$ cat src/rtl/branch_resolve_ctrl.sv
`timescale 1ns/1ps
`default_nettype none
// ============================================================================
//  Module      : branch_resolve_ctrl
//  Description : Decode-stage branch sequencing controller. Holds a branch in
//                decode until its operands are ready, forwards the branch
//                command to the condition checker, and turns a taken result
//                into a one-cycle PC redirect plus IF/ID flush. Keeps
//                saturating taken/not-taken statistics and a sticky
//                operand-wait timeout flag.
//  Revision    : 1.0 - initial release
// ============================================================================
module branch_resolve_ctrl #(
    parameter int WAIT_MAX = 15,
    parameter int WAIT_W   = 4,
    parameter int CNT_W    = 16
) (
    input  logic             clk,
    input  logic             rstN,
    input  logic             idBranchValid,
    input  logic [1:0]       idBranchCmd,
    input  logic [31:0]      idTarget,
    input  logic             opReady,
    input  logic             stallIn,
    input  logic             brCond,
    input  logic             errClr,
    output logic [1:0]       cuBranchComm,
    output logic             pcLoad,
    output logic [31:0]      pcTarget,
    output logic             flushIfId,
    output logic             stallDecode,
    output logic [CNT_W-1:0] takenCnt,
    output logic [CNT_W-1:0] notTakenCnt,
    output logic             hazardErr
);

    // ------------------------------------------------------------------------
    // Constants
    // ------------------------------------------------------------------------
    localparam logic [WAIT_W-1:0] WAIT_LIMIT = WAIT_W'(WAIT_MAX);
    localparam logic [WAIT_W-1:0] WAIT_ONE   = WAIT_W'(1);
    localparam logic [WAIT_W-1:0] WAIT_ZERO  = '0;
    localparam logic [CNT_W-1:0]  CNT_ONE    = CNT_W'(1);

    // ------------------------------------------------------------------------
    // State encoding
    // ------------------------------------------------------------------------
    typedef enum logic [1:0] {
        ST_IDLE     = 2'd0,
        ST_WAIT     = 2'd1,
        ST_REDIRECT = 2'd2
    } state_t;

    state_t            state;
    logic [WAIT_W-1:0] wait_cnt;

    // ------------------------------------------------------------------------
    // Cycle classification
    // ------------------------------------------------------------------------
    logic              in_decode;     // a branch in decode may be evaluated
    logic              op_wait;       // branch present but operands missing
    logic [WAIT_W-1:0] wait_next;     // saturating next wait count
    logic              timeout;       // wait count lands on the limit
    logic              taken_full;
    logic              not_taken_full;

    assign in_decode      = (state == ST_IDLE) || (state == ST_WAIT);
    assign op_wait        = in_decode && idBranchValid && !opReady && !stallIn;
    assign wait_next      = (wait_cnt >= WAIT_LIMIT) ? WAIT_LIMIT
                                                     : (wait_cnt + WAIT_ONE);
    assign timeout        = op_wait && (wait_next == WAIT_LIMIT);
    assign taken_full     = &takenCnt;
    assign not_taken_full = &notTakenCnt;

    // ------------------------------------------------------------------------
    // Combinational outputs
    // ------------------------------------------------------------------------
    // The checker sees the decode command directly so brCond settles in the
    // same cycle as the next-state decision.
    assign cuBranchComm = idBranchCmd;

    // Redirect and flush fire only from REDIRECT and are suppressed while the
    // pipeline is frozen, which stretches the redirect until the freeze ends.
    assign pcLoad    = (state == ST_REDIRECT) && !stallIn;
    assign flushIfId = (state == ST_REDIRECT) && !stallIn;

    // The reset term keeps the decode stall quiet while reset is held, since
    // the raw inputs can still describe a waiting branch at that time.
    assign stallDecode = op_wait && rstN;

    // Branch sequencing FSM with its wait counter, redirect address,
    // statistics and sticky timeout flag.
    always_ff @(posedge clk or negedge rstN) begin
        if (!rstN) begin
            state       <= ST_IDLE;
            wait_cnt    <= WAIT_ZERO;
            pcTarget    <= 32'h0000_0000;
            takenCnt    <= '0;
            notTakenCnt <= '0;
            hazardErr   <= 1'b0;
        end else begin
            // A global freeze holds every piece of sequencing state.
            if (!stallIn) begin
                case (state)
                    ST_IDLE, ST_WAIT: begin
                        if (idBranchValid) begin
                            if (opReady) begin
                                // Resolve: the checker result decides the path.
                                wait_cnt <= WAIT_ZERO;
                                if (brCond) begin
                                    pcTarget <= idTarget;
                                    state    <= ST_REDIRECT;
                                    if (!taken_full) begin
                                        takenCnt <= takenCnt + CNT_ONE;
                                    end
                                end else begin
                                    state <= ST_IDLE;
                                    if (!not_taken_full) begin
                                        notTakenCnt <= notTakenCnt + CNT_ONE;
                                    end
                                end
                            end else begin
                                // Operands outstanding: keep the branch parked.
                                state    <= ST_WAIT;
                                wait_cnt <= wait_next;
                            end
                        end else begin
                            // Nothing in decode, or the waiting branch was
                            // squashed upstream.
                            state    <= ST_IDLE;
                            wait_cnt <= WAIT_ZERO;
                        end
                    end
                    ST_REDIRECT: begin
                        // Decode holds a wrong-path instruction that is being
                        // flushed, so its valid bit is not looked at here.
                        state <= ST_IDLE;
                    end
                    default: begin
                        state    <= ST_IDLE;
                        wait_cnt <= WAIT_ZERO;
                    end
                endcase
            end

            // A timeout in the same cycle as a clear keeps the flag set.
            if (timeout) begin
                hazardErr <= 1'b1;
            end else if (errClr) begin
                hazardErr <= 1'b0;
            end
        end
    end

endmodule
`default_nettype wire

$ cat config.mk
export PLATFORM = ihp-sg13g2
export DESIGN_NAME = branch_resolve_ctrl
export DESIGN_NICKNAME = d
export VERILOG_FILES = /design/src/rtl/branch_resolve_ctrl.sv
export SDC_FILE = /design/constraint.sdc
export NUM_CORES = 1
export LEC_CHECK = 0
export BUFFER_PORTS_ARGS = -buffer_cell sg13g2_buf_2
export CORE_MARGIN = 22
export CORE_UTILIZATION = 45
export CTS_CLUSTER_SIZE = 4
export DETAILED_ROUTE_END_ITERATION = 12
export PLACE_DENSITY = 0.8
export SYNTH_ARGS = -nofsm -noshare
export SYNTH_HDL_FRONTEND = slang
export SYNTH_SLANG_ARGS = --single-unit
$ cat constraint.sdc
create_clock -name clk -period 1 [get_ports clk]
set_input_delay 0 -clock clk [delete_from_list [all_inputs] [get_ports clk]]
set_output_delay 0 -clock clk [all_outputs]
set_load 0.01 [all_outputs]
==> results of run 1 <==
kinds of logic (layout without fill, tap and decap cells):
family	after synthesis	in the layout	synth area share
muxes	42	42	0.129
and+or+nand+nor	106	106	0.181
AOI/OAI and AO/OA	24	24	0.0392
DFF	71	71	0.587
buffers and inverters	22	288	0.0346
xor gates and xnor gates	12	12	0.0294
power groups by stage:
stage	Sequential [mW]	Clock (mW)	Combinational, mW
after CTS	4.65	2.12	1.36
after floorplan	4.83	0	0.375
final	4.67	2.09	1.43
after global placement	4.67	0	1.19
after global routing	4.70	2.26	1.55
after detailed placement	4.69	0	1.23
sequential cells by signal, indices dropped and copies added (netlist names):
signal       flops
hazardErr        1
wait_cnt         4
takenCnt        16
notTakenCnt     16
pcTarget        32
state            2
worst max-delay path by stage:
stage	end	slack, ns	cells after the start
global route	takenCnt[7]$_DFFE_PN0P_	-0.11	5
global placement	pcTarget[27]$_DFFE_PN0P_	-0.04	5
floorplan	notTakenCnt[12]$_DFFE_PN0P_	-0.03	5
finish	notTakenCnt[12]$_DFFE_PN0P_	-0.03	5
detailed placement	pcTarget[27]$_DFFE_PN0P_	-0.07	5
CTS	notTakenCnt[12]$_DFFE_PN0P_	-0.03	5
per-stage QoR:
step / setup TNS [ns] / setup WS (ns) / util / hold WS, ns
after floorplan: -0.0699 / -0.0293 / - / 0.0423
after global placement: -0.908 / -0.0394 / 0.570 / 0.0000401
after detailed placement: -1.71 / -0.0666 / 0.570 / 0.0000401
after CTS: -0.0531 / -0.0294 / 0.668 / 0.0000401
after global routing: -2.48 / -0.112 / 0.694 / 0.000139
final: -0.129 / -0.0322 / 0.694 / 0.00000825
routing by layer:
layer | part of all wire | routed length (µm)
Metal5 | 0.0014 | 21
Metal3 | 0.40 | 5900
Metal2 | 0.57 | 8360
Metal4 | 0.023 | 331
area by class of cell:
cell class	count	area, µm²
clock buffer	22	428
sequential	71	3490
multi-input combinational	184	2400
inverter	12	65.3
fill	559	3970
clock inverter	9	49.0
timing repair buffer	245	2550
placed cells by master (no fill, tap or decap), types with 4 or more instances in the layout:
cell type,count
nor3_1,4
nand2_1,23
buf_2,123
mux2_1,41
nand3_1,13
dfrbpq_1,63
dlygate4sd3_1,38
buf_8,20
a21oi_2,4
xnor2_1,8
nor2_1,6
xor2_1,4
inv_1,21
nor3_2,9
dfrbpq_2,8
nand4_1,8
and4_1,4
nor4_2,10
buf_1,79
and3_1,5
a21oi_1,13
a21o_1,4
nand2b_1,4
buf_4,4
repair_timing:
action	4_1_cts	5_1_grt
setup buffers	15	14
hold buffers	38	0
hold endpoints to repair	42	0
pin swaps	12	32
setup endpoints to repair	48	49
resized for setup	15	36
==> flow_summary.json, run 1 <==
{
  "post-dp-hpwl_um": 10100,
  "hold_depth": 0,
  "worstHoldEndpoint": "cuBranchComm[1]",
  "clk_path_buf_depth": 2,
  "path_max_fanout": 8,
  "finalHoldViolCount": 0,
  "yosysTopAreaCellShare": 0.587,
  "total_power_mw": 8.18,
  "dieHeight_um": 159,
  "ys_types": 32,
  "max_stage_delay_ns": 0.18,
  "die_area_mm2": 0.0252,
  "crit_buf_inv": 1,
  "drv_fanout": 1,
  "clock-sinks": 71,
  "violations": "max-fanout violations, negative setup slack",
  "tightestPinTransition_ns": 0.232,
  "port_buffers": 106,
  "finalWorstSetupSlack_ns": -0.0322,
  "io_pins": 111,
  "grt_pass1_wl_um": 21900,
  "fin_worst_skew_ns": 0.00520,
  "coreArea_mm2": 0.0130,
  "crit-reg2reg-launch": "notTakenCnt[3]$_DFFE_PN0P_",
  "yosys_most_used_dff": "dfrbpq_1",
  "start_kind": "flip-flop",
  "syn_nets": 318,
  "nets": 572,
  "timing.rr.end": "notTakenCnt[12]$_DFFE_PN0P_",
  "first_pass_iters": 4,
  "clk_latency_ns": 0.33,
  "root_buffer": "buf_4",
  "internal_power_mw": 6.53,
  "grt_busiest_layer": "Metal2",
  "crit_family": "simple AND/OR/NAND/NOR gates",
  "switchingPower_mw": 1.65,
  "gp_congestion": 0.572,
  "drive_above_1_share": 0.357,
  "final_area_mm2": 0.00899,
  "finalCritPeriodShare": 1.03,
  "critPathCaptureType": "flip-flop",
  "cp_slowest_cell": "dfrbpq_2",
  "diodes": 0,
  "gr-usage-all-layers": 0.0780,
  "startpoint": "notTakenCnt[3]$_DFFE_PN0P_",
  "die_x_um": 159,
  "min_from": "idBranchCmd[1]",
  "critPathRequiredTime_ns": 1.22,
  "run_status": "complete, but fails checks",
  "setup_viol": 10,
  "area_growth_pct": 51.6,
  "hp-class": "in2out",
  "metal3_usage": 0.113,
  "maxSlewHeadroom": 0.907,
  "grt_max_degree": 17,
  "place_area_mm2": 0.00738,
  "switching_share": 0.202,
  "combPwrFrac": 0.174,
  "crit_chain": "and4_1 > nand4_1 > buf_4 > nor4_2 > mux2_1",
  "overflow": 0,
  "grtUsagemetal2": 0.211,
  "reg2reg_setup_slack_ns": -0.03,
  "fin_cells": 543,
  "drc": 0,
  "cts.reportedPaths.clkPinSlew_ns": 0.04,
  "antenna_found_initial": 0,
  "first_iter_violations": 113,
  "yosysWarningCount": 1,
  "dp.cells": 445,
  "ys_seq_area_frac": 0.587,
  "power_frac_seq": 0.571,
  "vias": 3007,
  "fin_crit_ns": 1.03,
  "fmax_mhz": 969,
  "clock_power_share": 0.255,
  "syn_avg_cell_area_um2": 21.4,
  "grt_pass1_vias": 3088,
  "rsz0062_at_grt": "yes",
  "cts-buffers-inserted": 17,
  "p_per_area_mw_per_mm2": 910,
  "metal4_usage": 0.000179,
  "rows": 30,
  "power.leakage_nw": 330,
  "routed_via_density": 5.54,
  "synth_seq_cells": 71,
  "route.final.wire_length_um": 14600,
  "rr_worst_depth": 5,
  "synth_area_leaders": "dfrbpq_1 (59%), mux2_1 (13%), nand2_1 (3.1%), a21oi_1 (2.6%), nand3_1 (2.0%)",
  "cap_violations": 0,
  "ant_nets": 0,
  "slew_violations": 0,
  "synth.largest_area_cell": "dfrbpq_1",
  "ir_worst_vdd_mv": 10.3,
  "critPathKind": "reg2reg",
  "routedWlPerCell_um": 26.9,
  "cts_tree": "built",
  "synth.top_cells.by_count": "dfrbpq_1 (71), mux2_1 (41), nand2_1 (25)",
  "synthMostInstantiatedCell": "dfrbpq_1",
  "netlist_instances": 277,
  "cts_max_level": 4,
  "initial_utilization": 0.458,
  "cp.arrival_ns": 1.25,
  "synth_area_mm2": 0.00593,
  "tap-cell-count": 0
}
Note: power is estimated with default switching activity, not from simulation.
==> inputs of run 2 (changes only) <==
--- a/config.mk
+++ b/config.mk
@@ -8,9 +8,11 @@
 export BUFFER_PORTS_ARGS = -buffer_cell sg13g2_buf_2
 export CORE_MARGIN = 22
 export CORE_UTILIZATION = 45
+export CTS_CLUSTER_DIAMETER = 120
 export CTS_CLUSTER_SIZE = 4
 export DETAILED_ROUTE_END_ITERATION = 12
-export PLACE_DENSITY = 0.8
+export PLACE_DENSITY = 0.77
+export RECOVER_POWER = 25
 export SYNTH_ARGS = -nofsm -noshare
 export SYNTH_HDL_FRONTEND = slang
 export SYNTH_SLANG_ARGS = --single-unit
==> constraint.sdc (replaced) <==
create_clock -name clk -period 1.3 [get_ports clk]
set_input_delay 0 -clock clk [delete_from_list [all_inputs] [get_ports clk]]
set_output_delay 0 -clock clk [all_outputs]
set_load 0.01 [all_outputs]
==> flow_summary.json, run 2 (same netlist as run 1, synthesis figures left out) <==
{
  "highest_layer": "Metal4",
  "die_x_um": 159,
  "critPathCaptureType": "flip-flop",
  "vias": 2687,
  "total_power_mw": 6.06,
  "place_ws_ns": 0.0757,
  "tns_ns": 0,
  "nets": 498,
  "drive_above_1_share": 0.289,
  "slew_violations": 0,
  "rows": 30,
  "initial_utilization": 0.458,
  "route.metal4.wl_um": 47,
  "largest-register": "pcTarget",
  "fmax_mhz": 811,
  "critPathRequiredTime_ns": 1.52,
  "ant_nets": 0,
  "first_pass_iters": 4,
  "antenna_found_initial": 0,
  "routed_via_density": 5.79,
  "layout_common_cells": "buf_2 (106), dfrbpq_1 (71), mux2_1 (41)",
  "cts_max_level": 4,
  "clk_latency_ns": 0.33,
  "hold_depth": 0,
  "grt_pass1_vias": 2899,
  "critPathKind": "reg2reg",
  "die_area_mm2": 0.0252,
  "finalCritPeriodShare": 0.949,
  "cp.arrival_ns": 1.45,
  "coreArea_mm2": 0.0130,
  "cts.reportedPaths.clkPinSlew_ns": 0.03,
  "multi_input_area_mm2": 0.00225,
  "tightestPinTransition_ns": 0.305,
  "fin_worst_skew_ns": 0.00281,
  "finalHoldViolCount": 0,
  "gp_congestion": 0.588,
  "first_iter_violations": 77,
  "tap-cell-count": 0,
  "post-dp-hpwl_um": 9760,
  "wl_metal2_um": 6860,
  "finalWorstSetupSlack_ns": 0.0666,
  "reg_top3": "pcTarget (32), notTakenCnt (16), takenCnt (16)",
  "clk_path_buf_depth": 2,
  "largest_reg_flops": 32,
  "gr-usage-all-layers": 0.0726,
  "hp-class": "in2out",
  "dieHeight_um": 159,
  "power.leakage_nw": 374,
  "ff_latch_area_mm2": 0.00348,
  "clock-sinks": 71,
  "holdWs_ns": 0.00000881,
  "setup_viol": 0,
  "diodes": 0,
  "cts_tree": "built",
  "ir_worst_vdd_mv": 12.6,
  "cts-buffers-inserted": 17,
  "violations": "max-fanout violations",
  "grt_pass1_wl_um": 20400,
  "routedWlPerCell_um": 28.7,
  "metal3_length_um": 6390,
  "overflow": 0,
  "cts_resized": 0,
  "fin_crit_ns": 1.23,
  "start_kind": "flip-flop",
  "area_growth_pct": 35.2,
  "maxSlewHeadroom": 0.878,
  "drv_fanout": 1,
  "root_buffer": "buf_4",
  "fillers": 618,
  "path_max_fanout": 8,
  "run_status": "complete, but fails checks",
  "drc": 0,
  "rsz0062_at_grt": "no",
  "route.final.wire_length_um": 13300,
  "io_pins": 111,
  "mostFrequentLayoutCell": "buf_2",
  "cap_violations": 0,
  "rr_worst_depth": 5,
  "p_per_area_mw_per_mm2": 756,
  "grt_max_degree": 17,
  "port_buffers": 106
}
==> run 2: cell types whose count changed in the layout (fill, tap and decap cells not counted), moves of 7 or more <==
cell,change
dfrbpq_2,-8
buf_2,-17
nor3_1,+7
buf_1,-53
dfrbpq_1,+8
nor3_2,-7
==> run 2: layer usage <==
layer   vias to the layer above  track usage
Metal3                       12        0.122
Metal1                     1403            -
Metal5                        -            0
Metal4                        0            0
Metal2                     1272        0.174
==> run 2: worst max-delay path: stages, from the launching register on <==
cell and delay [ns]:
dfrbpq_1 0.22, and4_1 0.20, nand4_1 0.11, buf_1 0.19
nor4_2 0.20, mux2_1 0.19
==> run 2: power by group <==
part | internal, mW | total [mW] | switching (mW)
clock | 0.947 | 1.54 | 0.592
sequential | 3.44 | 3.63 | 0.194
combinational | 0.489 | 0.892 | 0.403
==> run 2: through the flow <==
step,std cells,instance area [µm²],utilization
after global routing,464,8020,0.619
after global placement,399,6940,0.536
final,464,8020,0.619
after floorplan,277,5930,-
after detailed placement,399,6940,0.536
after CTS,464,8020,0.619
==> run 2: cell type report <==
cell class	instances	area share
clock buffers	17	0.0489
clock inverters	9	0.00611
inverters	12	0.00815
multi-input cells	184	0.280
flip-flops and latches	71	0.434
repair buffers	171	0.223
==> run 2: final timing paths <==
| path | slack [ns] | endpoint | start |
|---|---|---|---|
| setup / recovery | 0.07 | notTakenCnt[12]$_DFFE_PN0P_ | notTakenCnt[2]$_DFFE_PN0P_ |
| hold / removal | 0.000009 | cuBranchComm[0] | idBranchCmd[0] |
| setup reg to reg | 0.07 | notTakenCnt[12]$_DFFE_PN0P_ | notTakenCnt[2]$_DFFE_PN0P_ |
| hold reg to reg | 0.30 | takenCnt[15]$_DFFE_PN0P_ | takenCnt[15]$_DFFE_PN0P_ |
| max in group asynchronous | 0.85 | pcTarget[1]$_DFFE_PN0P_ | rstN |
| min in group asynchronous | 0.10 | notTakenCnt[9]$_DFFE_PN0P_ | rstN |
==> run 2: what timing repair did <==
item | CTS | global route
setup buffers | 0 | 0
endpoints found under the hold margin | 41 | 0
hold buffers | 39 | 0
==> inputs of run 3 (changes only) <==
--- a/config.mk
+++ b/config.mk
@@ -11,7 +11,7 @@
 export CTS_CLUSTER_DIAMETER = 120
 export CTS_CLUSTER_SIZE = 4
 export DETAILED_ROUTE_END_ITERATION = 12
-export PLACE_DENSITY = 0.77
+export PLACE_DENSITY = 0.8
 export RECOVER_POWER = 25
 export SYNTH_ARGS = -nofsm -noshare
 export SYNTH_HDL_FRONTEND = slang
==> constraint.sdc (replaced) <==
create_clock -name clk -period 1 [get_ports clk]
set_input_delay 0 -clock clk [delete_from_list [all_inputs] [get_ports clk]]
set_output_delay 0 -clock clk [all_outputs]
set_load 0.01 [all_outputs]
==> flow_summary.json, run 3 (same netlist as run 1, synthesis figures left out) <==
{
  "crit_chain": "and4_1 > nand4_1 > buf_4 > nor4_2 > mux2_1",
  "critPathCaptureType": "flip-flop",
  "fmax_mhz": 967,
  "gr-usage-all-layers": 0.0780,
  "route.final.wire_length_um": 14700,
  "clk_path_buf_depth": 2,
  "route.metal4.wl_um": 326,
  "p_per_area_mw_per_mm2": 912,
  "layout_common_cells": "buf_2 (121), buf_1 (83), dfrbpq_1 (63)",
  "path_max_fanout": 8,
  "cp_slowest_cell": "dfrbpq_2",
  "clk_latency_ns": 0.33,
  "tightestPinTransition_ns": 0.240,
  "dieHeight_um": 159,
  "multi_input_area_mm2": 0.00240,
  "fillers": 562,
  "cts_max_level": 4,
  "cts.reportedPaths.clkPinSlew_ns": 0.04,
  "die_area_mm2": 0.0252,
  "drive_above_1_share": 0.350,
  "crit_buf_inv": 1,
  "io_pins": 111,
  "violations": "max-fanout violations, negative setup slack",
  "gp_congestion": 0.572,
  "wl_metal2_um": 8390,
  "nets": 572,
  "reg_top3": "pcTarget (32), notTakenCnt (16), takenCnt (16)",
  "hp-class": "in2out",
  "vias": 3006,
  "rows": 30,
  "ir_worst_vdd_mv": 10.3,
  "first_iter_violations": 124,
  "ff_latch_area_mm2": 0.00349,
  "initial_utilization": 0.458,
  "fin_crit_ns": 1.03,
  "grt_pass1_vias": 3088,
  "coreArea_mm2": 0.0130,
  "ant_nets": 0,
  "diodes": 0,
  "power.leakage_nw": 330,
  "largest-register": "pcTarget",
  "finalCritPeriodShare": 1.03,
  "critPathRequiredTime_ns": 1.22,
  "drv_fanout": 1,
  "setup_viol": 10,
  "largest_reg_flops": 32,
  "overflow": 0,
  "routedWlPerCell_um": 27.0,
  "crit_family": "simple AND/OR/NAND/NOR gates",
  "slew_violations": 0,
  "final_util": 0.692,
  "fin_worst_skew_ns": 0.00514,
  "routed_via_density": 5.54,
  "cp.arrival_ns": 1.25,
  "root_buffer": "buf_4",
  "drc": 0,
  "rsz0062_at_grt": "yes",
  "final_area_mm2": 0.00897,
  "antenna_found_initial": 0,
  "place_area_mm2": 0.00738,
  "finalWorstSetupSlack_ns": -0.0337,
  "clock-sinks": 71,
  "critPathKind": "reg2reg",
  "finalHoldViolCount": 0,
  "cts-buffers-inserted": 17,
  "cap_violations": 0,
  "start_kind": "flip-flop",
  "post-dp-hpwl_um": 10100,
  "grt_pass1_wl_um": 21900,
  "metal3_length_um": 5930,
  "mostFrequentLayoutCell": "buf_2",
  "port_buffers": 106,
  "max_stage_delay_ns": 0.18,
  "grt_max_degree": 17,
  "die_x_um": 159,
  "run_status": "complete, but fails checks",
  "first_pass_iters": 4,
  "area_growth_pct": 51.3,
  "tap-cell-count": 0,
  "maxSlewHeadroom": 0.904,
  "cts_tree": "built"
}
==> run 3: cell types whose count changed in the layout (fill, tap and decap cells not counted), moves of 3 or more <==
cell	delta
buf_16	+3
buf_1	+57
nor3_1	-7
buf_8	+4
nor4_2	+5
a21oi_2	+4
dfrbpq_2	+8
buf_2	+15
nor4_1	-5
dfrbpq_1	-8
a21oi_1	-4
nor3_2	+7
==> run 3: layout make-up <==
class	instances	share of cell area
inverter	12	0.00728
sequential	71	0.389
clock inverter	9	0.00546
timing repair buffer	245	0.282
multi-input combinational	184	0.268
clock buffer	22	0.0477
==> run 3: final timing paths <==
check	depth (start not counted)	from	slack, ns	endpoint
worst max-delay path	5	notTakenCnt[3]$_DFFE_PN0P_	-0.03	notTakenCnt[12]$_DFFE_PN0P_
worst min-delay path	0	idBranchCmd[1]	0.000008	cuBranchComm[1]
worst max register to register	5	notTakenCnt[3]$_DFFE_PN0P_	-0.03	notTakenCnt[12]$_DFFE_PN0P_
worst min register to register	2	hazardErr$_DFFE_PN0P_	0.30	hazardErr$_DFFE_PN0P_
max in group asynchronous	4	rstN	0.17	pcTarget[22]$_DFFE_PN0P_
min in group asynchronous	2	rstN	0.29	notTakenCnt[4]$_DFFE_PN0P_
==> run 3: stage by stage <==
| step | total power, mW | cells | hold slack, ns | worst slack [ns] | setup TNS [ns] |
|---|---|---|---|---|---|
| after floorplan | 5.20 | 277 | 0.0423 | -0.0293 | -0.0699 |
| after global placement | 5.87 | 445 | 0.0000401 | -0.0394 | -0.908 |
| after detailed placement | 5.92 | 445 | 0.0000401 | -0.0666 | -1.71 |
| after CTS | 8.13 | 529 | 0.0000401 | -0.0294 | -0.0531 |
| after global routing | 8.50 | 543 | 0.000139 | -0.112 | -2.48 |
| final | 8.18 | 543 | 0.00000825 | -0.0337 | -0.139 |
==> run 3: worst register-to-register path: cells and delay by family (launching register included) <==
family / cells / stage delay [ns]
and+or+nand+nor: 3 / 0.42
DFF: 1 / 0.18
buffers and inverters: 1 / 0.13
muxes: 1 / 0.18
==> run 3: where the power goes <==
part | internal [mW] | total (mW) | switching, mW
combinational | 0.748 | 1.43 | 0.678
sequential | 4.49 | 4.67 | 0.180
clock | 1.29 | 2.09 | 0.801
==> run 3: what timing repair did <==
action / 4_1_cts / 5_1_grt
setup buffers: 15 / 14
pin swaps: 12 / 32
hold buffers: 38 / 0
resized for setup: 15 / 36
endpoints found under the setup margin: 48 / 49
hold endpoints to repair: 42 / 0
==> run 3: layer usage <==
layer   vias up  part of all wire  GRT usage
Metal1     1571                 -          -
Metal2     1383              0.57      0.211
Metal3       52              0.40      0.113
Metal4        0             0.022   0.000179
Metal5        -                 0          0
